**src/rtl/seq_pkg.sv**
```systemverilog
// seq_pkg: shared state encoding and default widths for seq_match_counter
// Contents: state_t (IDLE/COUNT/REPORT), CNT_W_DEF, WIN_W_DEF
package seq_pkg;
   typedef enum logic [1:0] {IDLE, COUNT, REPORT} state_t;
   localparam int CNT_W_DEF = 8;
   localparam int WIN_W_DEF = 16;
endpackage

```
**src/rtl/seq_match_counter_if.sv**
```systemverilog
// seq_match_counter_if: match-flag input, window control and result handshake
// Signals: z, start, win_len, out_ready (to counter); out_valid, out_count,
// out_ovf, busy (from counter). master = producer/consumer side, slave = counter.
interface seq_match_counter_if
   import seq_pkg::*;
#(
   parameter int CNT_W = CNT_W_DEF,
   parameter int WIN_W = WIN_W_DEF
);
   logic             z;
   logic             start;
   logic [WIN_W-1:0] win_len;
   logic             out_ready;
   logic             out_valid;
   logic [CNT_W-1:0] out_count;
   logic             out_ovf;
   logic             busy;
   modport master (
      output z, start, win_len, out_ready,
      input  out_valid, out_count, out_ovf, busy
   );
   modport slave (
      input  z, start, win_len, out_ready,
      output out_valid, out_count, out_ovf, busy
   );
endinterface

```
**src/rtl/seq_match_counter_rise_detect.sv**
```systemverilog
// rise_detect: registered previous-z with combinational rising-edge output
// Ports: clk, rst_n (async, active-low), z (input flag), rise (z & ~previous z)
module rise_detect (
   input  logic clk,
   input  logic rst_n,
   input  logic z,
   output logic rise
);
   logic z_q;
   always_ff @(posedge clk or negedge rst_n)
      if (!rst_n) z_q <= 1'b0;
      else        z_q <= z;
   assign rise = z & ~z_q;
endmodule

```
**src/rtl/seq_match_counter.sv**
```systemverilog
// seq_match_counter: counts z rising edges over a programmable window and
// reports the saturating count through a valid/ready handshake.
// Ports: clk, rst_n (async, active-low), bus (seq_match_counter_if.slave)
module seq_match_counter
   import seq_pkg::*;
#(
   parameter int CNT_W = CNT_W_DEF,
   parameter int WIN_W = WIN_W_DEF
) (
   input  logic                 clk,
   input  logic                 rst_n,
   seq_match_counter_if.slave   bus
);
   state_t           state, state_nxt;
   logic [CNT_W-1:0] cnt, cnt_nxt, cnt_inc, oc, oc_nxt;
   logic             ovf, ovf_nxt, ovf_inc, oo, oo_nxt;
   logic [WIN_W-1:0] rem, rem_nxt, win_eff;
   logic             rise, sat, load;
   rise_detect u_rise (
      .clk   (clk),
      .rst_n (rst_n),
      .z     (bus.z),
      .rise  (rise)
   );
   assign sat     = &cnt;
   assign cnt_inc = (rise && !sat) ? cnt + CNT_W'(1) : cnt;
   assign ovf_inc = ovf | (rise & sat);
   assign win_eff = (bus.win_len == '0) ? WIN_W'(1) : bus.win_len;
   // a new window may open from IDLE or on the very cycle a result is taken
   assign load    = bus.start && (state == IDLE || (state == REPORT && bus.out_ready));
   always_comb begin
      state_nxt = state;
      cnt_nxt   = cnt;
      ovf_nxt   = ovf;
      rem_nxt   = rem;
      oc_nxt    = oc;
      oo_nxt    = oo;
      if (load) begin
         state_nxt = COUNT;
         cnt_nxt   = '0;
         ovf_nxt   = 1'b0;
         rem_nxt   = win_eff;
      end else if (state == COUNT) begin
         cnt_nxt = cnt_inc;
         ovf_nxt = ovf_inc;
         rem_nxt = rem - WIN_W'(1);
         // last window cycle: its own rise is folded into the reported result
         if (rem == WIN_W'(1)) begin
            state_nxt = REPORT;
            oc_nxt    = cnt_inc;
            oo_nxt    = ovf_inc;
         end
      end else if (state == REPORT && bus.out_ready) begin
         state_nxt = IDLE;
      end
   end
   always_ff @(posedge clk or negedge rst_n)
      if (!rst_n) begin
         state <= IDLE;
         cnt   <= '0;
         ovf   <= 1'b0;
         rem   <= '0;
         oc    <= '0;
         oo    <= 1'b0;
      end else begin
         state <= state_nxt;
         cnt   <= cnt_nxt;
         ovf   <= ovf_nxt;
         rem   <= rem_nxt;
         oc    <= oc_nxt;
         oo    <= oo_nxt;
      end
   assign bus.out_valid = (state == REPORT);
   assign bus.busy      = (state != IDLE);
   assign bus.out_count = oc;
   assign bus.out_ovf   = oo;
endmodule

```
**src/flat_wrapper.sv**
```systemverilog
// flat-port wrapper written by rule: the top's interface ports become plain ports
module seq_match_counter_flat import seq_pkg::*;
#(
   parameter int CNT_W = CNT_W_DEF,
   parameter int WIN_W = WIN_W_DEF
)
  (clk, rst_n, bus_z, bus_start, bus_win_len, bus_out_ready, bus_out_valid, bus_out_count, bus_out_ovf, bus_busy);
  seq_match_counter_if #(.CNT_W(CNT_W), .WIN_W(WIN_W)) bus_i ();
  input  logic clk;
  input  logic rst_n;
  input wire logic [$bits(bus_i.z)-1:0] bus_z;
  input wire logic [$bits(bus_i.start)-1:0] bus_start;
  input wire logic [$bits(bus_i.win_len)-1:0] bus_win_len;
  input wire logic [$bits(bus_i.out_ready)-1:0] bus_out_ready;
  output wire logic [$bits(bus_i.out_valid)-1:0] bus_out_valid;
  output wire logic [$bits(bus_i.out_count)-1:0] bus_out_count;
  output wire logic [$bits(bus_i.out_ovf)-1:0] bus_out_ovf;
  output wire logic [$bits(bus_i.busy)-1:0] bus_busy;
  assign bus_i.z = bus_z;
  assign bus_i.start = bus_start;
  assign bus_i.win_len = bus_win_len;
  assign bus_i.out_ready = bus_out_ready;
  assign bus_out_valid = bus_i.out_valid;
  assign bus_out_count = bus_i.out_count;
  assign bus_out_ovf = bus_i.out_ovf;
  assign bus_busy = bus_i.busy;
  seq_match_counter #(.CNT_W(CNT_W), .WIN_W(WIN_W)) u_core (.clk(clk), .rst_n(rst_n), .bus(bus_i));
endmodule
```
**config.mk**
```make
export PLATFORM = asap7
export DESIGN_NAME = seq_match_counter_flat
export DESIGN_NICKNAME = d
export VERILOG_FILES = /design/src/rtl/seq_pkg.sv /design/src/rtl/seq_match_counter_if.sv /design/src/rtl/seq_match_counter_rise_detect.sv /design/src/rtl/seq_match_counter.sv /design/src/flat_wrapper.sv
export SDC_FILE = /design/constraint.sdc
export NUM_CORES = 1
export LEC_CHECK = 0
export BUFFER_PORTS_ARGS = -buffer_cell BUFx2_ASAP7_75t_R
export CAP_MARGIN = 10
export CORE_ASPECT_RATIO = 1.4
export CORE_MARGIN = 1.5
export CORE_UTILIZATION = 41
export CORNER = BC
export CTS_CLUSTER_DIAMETER = 15
export CTS_CLUSTER_SIZE = 8
export DETAILED_ROUTE_END_ITERATION = 8
export SLEW_MARGIN = 10
export SYNTH_ARGS = -nofsm -noshare
export SYNTH_HDL_FRONTEND = slang
export SYNTH_SLANG_ARGS = --single-unit
```
**constraint.sdc**
```tcl
# times in ps, capacitances in fF
create_clock -name clk -period 190 [get_ports clk]
set_input_delay 9.5 -clock clk [delete_from_list [all_inputs] [get_ports clk]]
set_output_delay 9.5 -clock clk [all_outputs]
set_load 2 [all_outputs]
```
* After elaboration in Yosys (flattened, before gate mapping) *
Index checks and enable logic that the tools add are counted.

word-level totals
  bits of input ports = 21
  flip-flop bits (word level) = 37
  logic and storage cells = 43
  output and inout bits = 11

operators by class
  muxes and demuxes = 12
  bitwise operators = 5
  reduce and logical (&&, ||, !) cells = 13
  eq/ne operators = 4
  $add $sub $neg = 2

operators by type and width
  kind                                                    number
  two-way mux 16 bit                                      3
  two-way mux 8 bit                                       3
  == test 16 x 1 -> 1 bit (second input constant)         1
  zero test 16 bit                                        1
  subtractor 16 x 1 -> 16 bit (second input constant)     1
  adder 8 x 1 -> 8 bit (second input constant)            1
  two-way mux 2 bit                                       4
  AND reduction 8 bit                                     1
  nonzero test 2 bit                                      2
  logical AND 1 bit                                       3
  inequality test 3 x 2 -> 1 bit (second input constant)  1
  AND reduction 3 bit                                     1
  nonzero test 3 bit                                      1
  bitwise AND 1 bit                                       2
  == test 2 x 1 -> 1 bit (second input constant)          1
  == test 2 bit (second input constant)                   1
  zero test 2 bit                                         1
  two-way mux 1 bit                                       2
  inverter 1 bit                                          2
  AND reduction 2 bit                                     1
  zero test 1 bit                                         1
  logical OR 1 bit                                        1
  OR 1 bit                                                1

* Longest topological paths before layout *
Gate-level depths: netlist of run 1.

  depth after elaboration = 6
  mapped depth = 6
  mapped depth without buffers = 4

* Hierarchy *
A second synthesis of run 1 with hierarchy kept.

second synthesis, totals
  cell total of the unflattened synthesis = 230
  area, all modules = 34.001 um2

by module, submodules not included
  module             area an instance (um2)  cells an instance  times used  seq. area each (um2)
  seq_match_counter  33.432                  227                1           13.647
  rise_detect        0.569                   3                  1           0.379

* Worst setup path after synthesis of run 1 *
OpenSTA, ideal clock, no wires.

  path kind = register to register
  start point = reg u_core.state[0]
  end point = reg u_core.rem[14]
  cell stages (with the launch flop) = 7
  slack = 6.3 ps
  arrival = 168.8 ps
  library setup time = 14.9 ps
  data required time = 175.1 ps
  clock period less this slack = 183.7 ps
  buffers on the path = 2
  path through = DFFASRHQNx1 -> OA211x2 -> BUFx2 -> AO21x1 -> BUFx3 -> OAI21x1 -> AO221x1

between the ends
  cells in the longest elaborated chain, start to end = 5
  elaborated cells on any way between the ends = 8
  those cells by class = eq/ne (2); mux (1); reduce/logical (5)

RTL lines
  item                                                      RTL line                 text
  from (decl)                                               seq_match_counter.sv:14  state_t state, state_nxt;
  from (signal assigned)                                    seq_match_counter.sv:66  state <= state_nxt;
  == test 2 bit                                             seq_match_counter.sv:30  assign load = bus.start && (state == IDLE || (state == REPORT && bus.out_ready));
  logical AND 1 bit                                         seq_match_counter.sv:30
  logical OR 1 bit                                          seq_match_counter.sv:30
  logical AND 1 bit                                         seq_match_counter.sv:30
  two-way mux 16 bit or nonzero test 2 bit (tied branches)  --
  to (signal assigned)                                      seq_match_counter.sv:69  rem <= rem_nxt;
  to (decl)                                                 seq_match_counter.sv:17  logic [WIN_W-1:0] rem, rem_nxt, win_eff;

Parallel ways exist; a longest one is shown, timed or not.
A chain may end at the register's enable or synchronous reset.

* Worst setup path in the final report of run 1 *
  start point = reg u_core.state[0]
  end point = reg u_core.rem[2]

Same word-level chain as after synthesis.

==> results.yml, run 1 <==
detailed_routing:
  wl_m4_microns: 59
  wl_m2_microns: 251
  wl_m3_microns: 402
  viasPerCell: 6.208
  ant_nets: 0
  vias: 2657
  finalWirelength_microns: 732
  first_pass_iters: 4
  drtIter0Drc: 52
  post-route-drc-count: 0
  wire_per_inst_microns: 1.710
setup_path:
  worstSetupPathType: "reg -> reg"
  reg2reg_setup_slack_ps: 8
  reg2reg_to: "u_core.rem[2]"
  reg2reg_depth: 6
  critPathSlowestCell: "DFFASRHQNx1"
  crit_path_end_kind: "flip-flop"
  cp-start-kind: "flip-flop"
  required_ps: 218
  timing.rr.start: "u_core.state[0]"
  critical_path.max_fanout: 8
  arrival_ps: 210
  cp-endpoint: "u_core.rem[2]"
  startpoint: "u_core.state[0]"
  path_cells: "INVx1, BUFx6f, AND4x1, BUFx3, AO22x1, AO21x1"
  slowest_delay_ps: 48
floorplan:
  fp.dieH_microns: 13.88
  fp.dieW_microns: 10.77
  start_util_pct: 42.64
  io_pins: 32
  rows: 39
  die_area_sq_um: 149.5
  coreArea_sq_um: 81.31
synth:
  synthFlopType: "DFFASRHQNx1"
  synth_top_area_cell: "DFFASRHQNx1"
  ys_warn_count: 1
  synth.top_cell.area_share_pct: 40.45
  async_reset_ff_share_pct: 100.0
  synth_common_cells: "37 x DFFASRHQNx1, 30 x INVx1, 15 x AND3x1, 15 x AO21x1, 13 x OAI21x1"
  syn_inst: 234
  yosysSeqAreaShare_pct: 40.45
  synth_area_leaders: "DFFASRHQNx1 40%, AO31x2 4.7%, OAI21x1 4.4%, AND3x1 3.8%, AO21x1 3.8%"
  syn_avg_cell_area_sq_um: 0.1482
  yosysUniqueCellTypes: 37
  synth.most_common_cell: "DFFASRHQNx1"
  synth_area_sq_um: 34.67
  ys_ff_latch: 37
sta:
  slew_headroom_pct: 59.29
  slew_viol_final: 0
  fin_skew_ps: 3.413
  setup_viol: 0
  setup_total_negative_slack_ps: 0
  timing.final.ws_setup_ps: 7.760
  post-route-min-period_ps: 182.2
  final_hold_viol_count: 0
  fmax_mhz: 5487
  worst_pin_slew_ps: 130.3
  min_period_over_period_pct: 95.92
  rsz0062_at_grt: "no"
flow_run:
  maxCapViolations: 0
global_routing:
  first_global_vias: 2551
  gr-total-overflow: 0
  grt_usage_pct: 6.220
  grt_max_degree: 38
  grt_pass1_wl_microns: 1196
clocking:
  clk_pin_slew_ps: 25
  clk_path_buf_depth: 2
  cts_tree: "done"
  cts-root-buf: "BUFx2"
  cts_setup_buffers: 0
  cts_sinks: 37
  htree_levels: 2
  cts_buffers: 5
  clkLatencyLatePin_ps: 39
worst_hold_path:
  hold_path_class: "in -> reg"
  hold_depth: 3
power:
  p_leak_nw: 23.99
  peakVddDrop_uv: 7831
  p_per_area_nw_per_um2: 39940
  total_power_mw: 1.783
finish:
  area_delta_synth_final_pct: 28.76
  nets: 371
  design_area_sq_um: 44.64
  insertedDiodeCount: 0
  finish.utilization_pct: 54.90
  drive_gt1_share_pct: 40.00
placed_design:
  pre_cts_slack_ps: 10.83
  port_buffers: 31
  gp_congestion: 0.5414
  dp_hpwl_microns: 552.1
  dpl_cell_area_sq_um: 41.84
status:
  status: "finished, final reports clean"
worst min-delay path by stage:
| stage | from | endpoint | slack (ps) |
|---|---|---|---|
| global route | bus_win_len[13] | u_core.rem[13] | 2 |
| CTS | bus_win_len[15] | u_core.rem[15] | 0.6 |
| floorplan | rst_n | u_core.bus.out_count[0] | -7 |
| global placement | bus_z | u_core.u_rise.z_q | 12 |
| detailed placement | bus_z | u_core.u_rise.z_q | 13 |
| finish | bus_win_len[13] | u_core.rem[13] | 5 |
cell usage in the layout, fill, tap and decap left out, drive strengths merged, types with 3 or more instances in the layout:
master and count:
OR2 3, OR5 3, NOR2 5, AO22 4
TIEHI 37, AO21 15, OA21 10, OA211 4
AO32 3, INV 30, OR3 5, AO221 5
AO31 7, DFFASRHQN 37, BUF 96, XNOR2 8
AND5 6, AND3 15, OR4 7, AOI211 3
AND2 6, NAND2 5, AND4 11, OAI21 13
AOI21 6
metrics by stage:
stage | hold slack [ps] | cells
after global routing | 2.173 | 428
after global placement | 12.36 | 391
final | 5.143 | 428
after floorplan | -7.404 | 270
after CTS | 0.5559 | 426
after detailed placement | 12.54 | 391
power breakdown:
| part | switching, mW | internal [mW] | total [mW] |
|---|---|---|---|
| clock | 0.0943 | 0.0659 | 0.160 |
| sequential | 0.0875 | 0.421 | 0.509 |
| combinational | 0.582 | 0.531 | 1.11 |
logic make-up (layout without fill, tap and decap cells):
family | after synthesis | after routing | synth area share, %
simple gates | 69 | 69 | 20.73
buf+inv | 46 | 126 | 8.284
flops | 37 | 37 | 40.45
other cells | 1 | 37 | 0.1262
xor+xnor | 8 | 8 | 3.743
compound gates | 73 | 73 | 26.66
layer usage:
layer	track usage [%]	vias to the layer above	share of wire, %
M1	-	1045	-
M2	12.57	1470	34
M3	13.58	125	55
M4	2.125	17	8.1
M5	1.828	0	2.7
M6	0	0	0
M7	0	-	0
worst max-delay path: cells and delay by family (launching register included):
family                 cells  cell delay, ps
buffers and inverters      3              61
and+or+nand+nor            1              32
AOI/OAI and AO/OA          2              28
DFF                        1              48
area by class of cell:
cell class                 instances  area [sq um]
tie                               37         1.618
timing repair buffer              89         7.071
fill                             442         36.67
inverter                          30         1.312
clock buffer                       7        0.6124
tap                               78         2.274
multi-input combinational        150         17.73
sequential                        37         14.03
state kept, by name, indices dropped and copies added, names as in the netlist:
signal and count:
u_core.cnt 8, u_core.state 2, u_core.bus.out_count 8, u_core.bus.out_ovf 1, u_core.ovf 1, u_core.u_rise.z_q 1, u_core.rem 16
timing repair:
item                                    CTS  global route
hold endpoints to repair                 55             6
endpoints found under the setup margin    0             0
hold buffers                             28             2
resized for setup                         0             0
Note: power is estimated with default switching activity, not from simulation.
==> run 2, diff against run 1 <==
CORE_UTILIZATION = 55   (was 41)
PLACE_DENSITY = 0.77   (was default)
TNS_END_PERCENT = 100   (was default)
==> results.yml, run 2 (synthesis gave the netlist of run 1 again) <==
status:
  status: "complete, but fails checks"
  violations: "hold timing"
placed_design:
  dp_hpwl_microns: 535.1
  gp_congestion: 0.5523
  port_buffers: 31
  dpl_cell_area_sq_um: 41.26
finish:
  largest_reg_flops: 16
  layout_common_cells: "66 x BUFx2, 37 x DFFASRHQNx1, 37 x TIEHIx1, 30 x INVx1, 25 x BUFx3"
  top_register: "u_core.rem"
  finish.utilization_pct: 71.82
  drive_gt1_share_pct: 39.83
  insertedDiodeCount: 0
  layout_commonest_cell: "BUFx2"
  area_delta_synth_final_pct: 27.33
  nets: 369
  design_area_sq_um: 44.15
sta:
  post-route-min-period_ps: 184.7
  holdWs_ps: -1.595
  fin_skew_ps: 4.387
  final_hold_viol_count: 7
  setup_total_negative_slack_ps: 0
  min_period_over_period_pct: 97.19
  fmax_mhz: 5415
  slew_viol_final: 0
  slew_headroom_pct: 61.88
  setup_viol: 0
  rsz0062_at_grt: "no"
  worst_pin_slew_ps: 122.0
power:
  power.switching_uw: 768.6
  pwr-share-seq_pct: 29.1
  switching_share_pct: 43.53
  p_per_area_nw_per_um2: 39990
  p_int_uw: 997.1
  p_comb_share_pct: 61.1
  peakVddDrop_uv: 10440
  p_leak_nw: 23.77
  clkPwrFrac_pct: 9.7
clocking:
  clkLatencyLatePin_ps: 40
  clk_pin_slew_ps: 28
  cts_sinks: 37
  htree_levels: 2
  cts_tree: "done"
  post_cts_resize_count: 0
  cts_buffers: 5
  cts-root-buf: "BUFx2"
  clk_path_buf_depth: 2
global_routing:
  gr-total-overflow: 0
  first_global_vias: 2553
  grt_pass1_wl_microns: 1162
  grt_usage_pct: 7.303
  grt_max_degree: 38
setup_path:
  reg2reg_setup_slack_ps: 5
  required_ps: 219
  worstSetupPathType: "reg -> reg"
  cp-start-kind: "flip-flop"
  critical_path.max_fanout: 9
  reg2reg_to: "u_core.rem[0]"
  timing.rr.start: "u_core.state[0]"
  reg2reg_depth: 5
  arrival_ps: 213
  crit_path_end_kind: "flip-flop"
detailed_routing:
  wire_per_inst_microns: 1.712
  post-route-drc-count: 0
  viasPerCell: 6.549
  vias: 2731
  finalWirelength_microns: 714
  ant_nets: 0
  drtIter0Drc: 60
  first_pass_iters: 4
floorplan:
  start_util_pct: 56.40
  rows: 34
  coreArea_sq_um: 61.47
  fp.dieH_microns: 12.39
  io_pins: 32
  fp.dieW_microns: 9.710
  die_area_sq_um: 120.3
worst_hold_path:
  hold_path_class: "in -> async"
flow_run:
  maxCapViolations: 0
-- run 2: cell types whose count changed in the layout (fill, tap and decap cells not counted), sizes merged --
| cell | previous run | this run |
|---|---|---|
| INV | 30 | 32 |
| BUF | 96 | 93 |
-- run 2: stage by stage --
step / cells / total power [mW] / worst slack, ps / hold slack (ps)
2_1_floorplan: 270 / 1.390 / 6.328 / -7.404
3_3_place_gp: 379 / 1.574 / 12.92 / 12.46
3_5_place_dp: 379 / 1.585 / 11.51 / 12.52
4_1_cts: 417 / 1.766 / 5.214 / 0.7718
5_1_grt: 417 / 1.828 / 0.3716 / 0.6508
6_report: 417 / 1.766 / 5.341 / -1.595
-- run 2: per-layer routing --
layer	track usage (%)	vias to the layer above	wire length, microns
M7	0	-	0
M5	1.777	0	19
M1	-	1041	-
M6	0	0	0
M2	13.23	1531	236
M4	2.101	27	58
M3	17.87	132	399
-- run 2: timing repair --
action / 4_1_cts / 5_1_grt
hold endpoints to repair: 56 / 0
hold buffers: 30 / 0
endpoints found under the setup margin: 0 / 1
setup buffers: 0 / 0
-- run 2: worst max-delay path: stages, from the launching register on --
cell and delay, ps:
DFFASRHQNx1 53, OA211x2 44, BUFx3 24, OA211x2 29, BUFx2 14, AOI21x1 8
-- run 2: area by class of cell --
cell class	instances	area [sq um]
timing repair buffer	87	6.780
fill	316	17.32
sequential	37	14.03
tap	68	1.983
clock buffer	6	0.5395
inverter	30	1.312
clock inverter	2	0.1604
multi-input combinational	150	17.73
tie	37	1.618
-- run 2: worst max path at each step --
stage	endpoint	from	slack [ps]
after floorplan	u_core.rem[14]	u_core.state[0]	6
after global placement	u_core.bus.out_count[6]	u_core.rem[4]	13
after detailed placement	u_core.bus.out_count[1]	u_core.rem[4]	12
after CTS	u_core.rem[0]	u_core.state[0]	5
after global routing	u_core.rem[0]	u_core.state[0]	0.4
final	u_core.rem[0]	u_core.state[0]	5
-- run 2: power groups by stage --
stage / clock network (mW) / registers (mW) / logic (mW)
after floorplan: 0 / 0.533 / 0.857
after global placement: 0 / 0.521 / 1.05
after detailed placement: 0 / 0.523 / 1.06
after CTS: 0.171 / 0.515 / 1.08
after global routing: 0.179 / 0.522 / 1.13
final: 0.172 / 0.515 / 1.08
==> run 3, diff against run 2 <==
==> constraint.sdc (replaced) <==
# times in ps, capacitances in fF
create_clock -name clk -period 190 [get_ports clk]
set_input_delay 19 -clock clk [delete_from_list [all_inputs] [get_ports clk]]
set_output_delay 19 -clock clk [all_outputs]
set_load 2 [all_outputs]
==> results.yml, run 3 (synthesis gave the netlist of run 1 again) <==
detailed_routing:
  ant_nets: 0
  drtIter0Drc: 69
  finalWirelength_microns: 694
  wire_per_inst_microns: 1.744
  first_pass_iters: 4
  wl_m4_microns: 56
  post-route-drc-count: 0
  wl_m2_microns: 233
  wl_m3_microns: 380
  vias: 2641
  viasPerCell: 6.636
power:
  peakVddDrop_uv: 10420
  total_power_mw: 1.756
  p_per_area_nw_per_um2: 41060
  p_leak_nw: 22.92
placed_design:
  port_buffers: 31
  dp_hpwl_microns: 535.1
  gp_congestion: 0.5523
flow_run:
  maxCapViolations: 0
finish:
  top_register: "u_core.rem"
  largest_reg_flops: 16
  nets: 350
  area_delta_synth_final_pct: 23.34
  layout_commonest_cell: "BUFx2"
  finish.utilization_pct: 69.57
  layout_common_cells: "47 x BUFx2, 37 x DFFASRHQNx1, 37 x TIEHIx1, 30 x INVx1, 25 x BUFx3"
  insertedDiodeCount: 0
  drive_gt1_share_pct: 36.36
  n_fill_cell: 330
clocking:
  clkLatencyLatePin_ps: 40
  clk_path_buf_depth: 2
  post_cts_resize_count: 0
  cts-root-buf: "BUFx2"
  cts_sinks: 37
  cts_tree: "done"
  clk_pin_slew_ps: 28
  cts_buffers: 5
  htree_levels: 2
setup_path:
  cp-endpoint: "u_core.rem[8]"
  startpoint: "u_core.state[0]"
  worstSetupPathType: "reg -> reg"
  arrival_ps: 211
  critical_path.max_fanout: 11
  reg2reg_setup_slack_ps: 6
  cp-start-kind: "flip-flop"
  slowest_delay_ps: 53
  reg2reg_depth: 5
  path_cells: "OA211x2, AO21x1, BUFx6f, OAI21x1, AO221x1"
  crit_path_end_kind: "flip-flop"
  required_ps: 217
  critPathSlowestCell: "DFFASRHQNx1"
  timing.rr.start: "u_core.state[0]"
  reg2reg_to: "u_core.rem[8]"
sta:
  post-route-min-period_ps: 184.5
  setup_viol: 0
  final_hold_viol_count: 0
  setup_total_negative_slack_ps: 0
  min_period_over_period_pct: 97.10
  fin_skew_ps: 4.355
  slew_viol_final: 0
  holdWs_ps: 1.381
  fmax_mhz: 5420
  worst_pin_slew_ps: 127.6
  slew_headroom_pct: 60.13
  rsz0062_at_grt: "no"
floorplan:
  coreArea_sq_um: 61.47
  rows: 34
  io_pins: 32
  fp.dieW_microns: 9.710
  start_util_pct: 56.40
  die_area_sq_um: 120.3
  fp.dieH_microns: 12.39
status:
  status: "finished, final reports clean"
global_routing:
  gr-total-overflow: 0
  first_global_vias: 2507
  grt_max_degree: 38
  grt_usage_pct: 7.105
  grt_pass1_wl_microns: 1128
worst_hold_path:
  hold_path_class: "in -> reg"
-- run 3: cell count changes in the layout (fill, tap and decap cells not counted), sizes merged --
cell,change
BUF,-19
-- run 3: how the worst min path moves through the flow --
stage / to / from / slack (ps) / cells after the start
after floorplan: u_core.bus.out_count[0] / rst_n / 2 / 0
after global placement: u_core.u_rise.z_q / bus_z / 22 / 1
after detailed placement: u_core.u_rise.z_q / bus_z / 22 / 1
after CTS: u_core.u_rise.z_q / bus_z / 2 / 3
after global routing: u_core.u_rise.z_q / bus_z / 0.1 / 3
final: u_core.u_rise.z_q / bus_z / 1 / 3
-- run 3: metal layers --
metal / up-vias / part of all wire [%] / global-route usage [%]
M4: 26 / 8.1 / 1.970
M2: 1462 / 34 / 13.02
M3: 150 / 55 / 17.17
M7: - / 0 / 0
M6: 0 / 0 / 0
M5: 0 / 3.3 / 1.916
M1: 1003 / - / -
-- run 3: cell type report --
class / instances / area [sq um] / area share, %
repair buffers: 68 / 5.395 / 12.62
multi-input cells: 150 / 17.73 / 41.46
clock buffers: 6 / 0.5395 / 1.262
clock inverters: 2 / 0.1604 / 0.3750
flip-flops and latches: 37 / 14.03 / 32.80
well taps: 68 / 1.983 / 4.637
inverters: 30 / 1.312 / 3.069
tie cells: 37 / 1.618 / 3.785
-- run 3: metrics by stage --
step,instance area [sq um],worst slack [ps],cells
after floorplan,36.25,6.328,270
after global placement,41.26,12.92,379
after detailed placement,41.26,11.51,379
after CTS,42.76,7.196,398
after global routing,42.76,2.392,398
final,42.76,5.512,398
-- run 3: power breakdown --
group	leakage (nW)	internal, mW	switching (mW)
Clock	0.484	0.0657	0.106
Sequential	4.09	0.421	0.0938
Combinational	18.3	0.503	0.566
Total	22.9	0.990	0.765
-- run 3: worst max-delay path, delay by kind of cell (launching register included) --
kind                   cells  cell delay (ps)
AO/OA/AOI/OAI              4               96
buffers and inverters      1               19
flip-flops                 1               53
-- run 3: what timing repair did --
| action | CTS | global route |
|---|---|---|
| setup buffers | 0 | 0 |
| hold endpoints to repair | 12 | 0 |
| endpoints found under the setup margin | 0 | 0 |
| hold buffers | 11 | 0 |
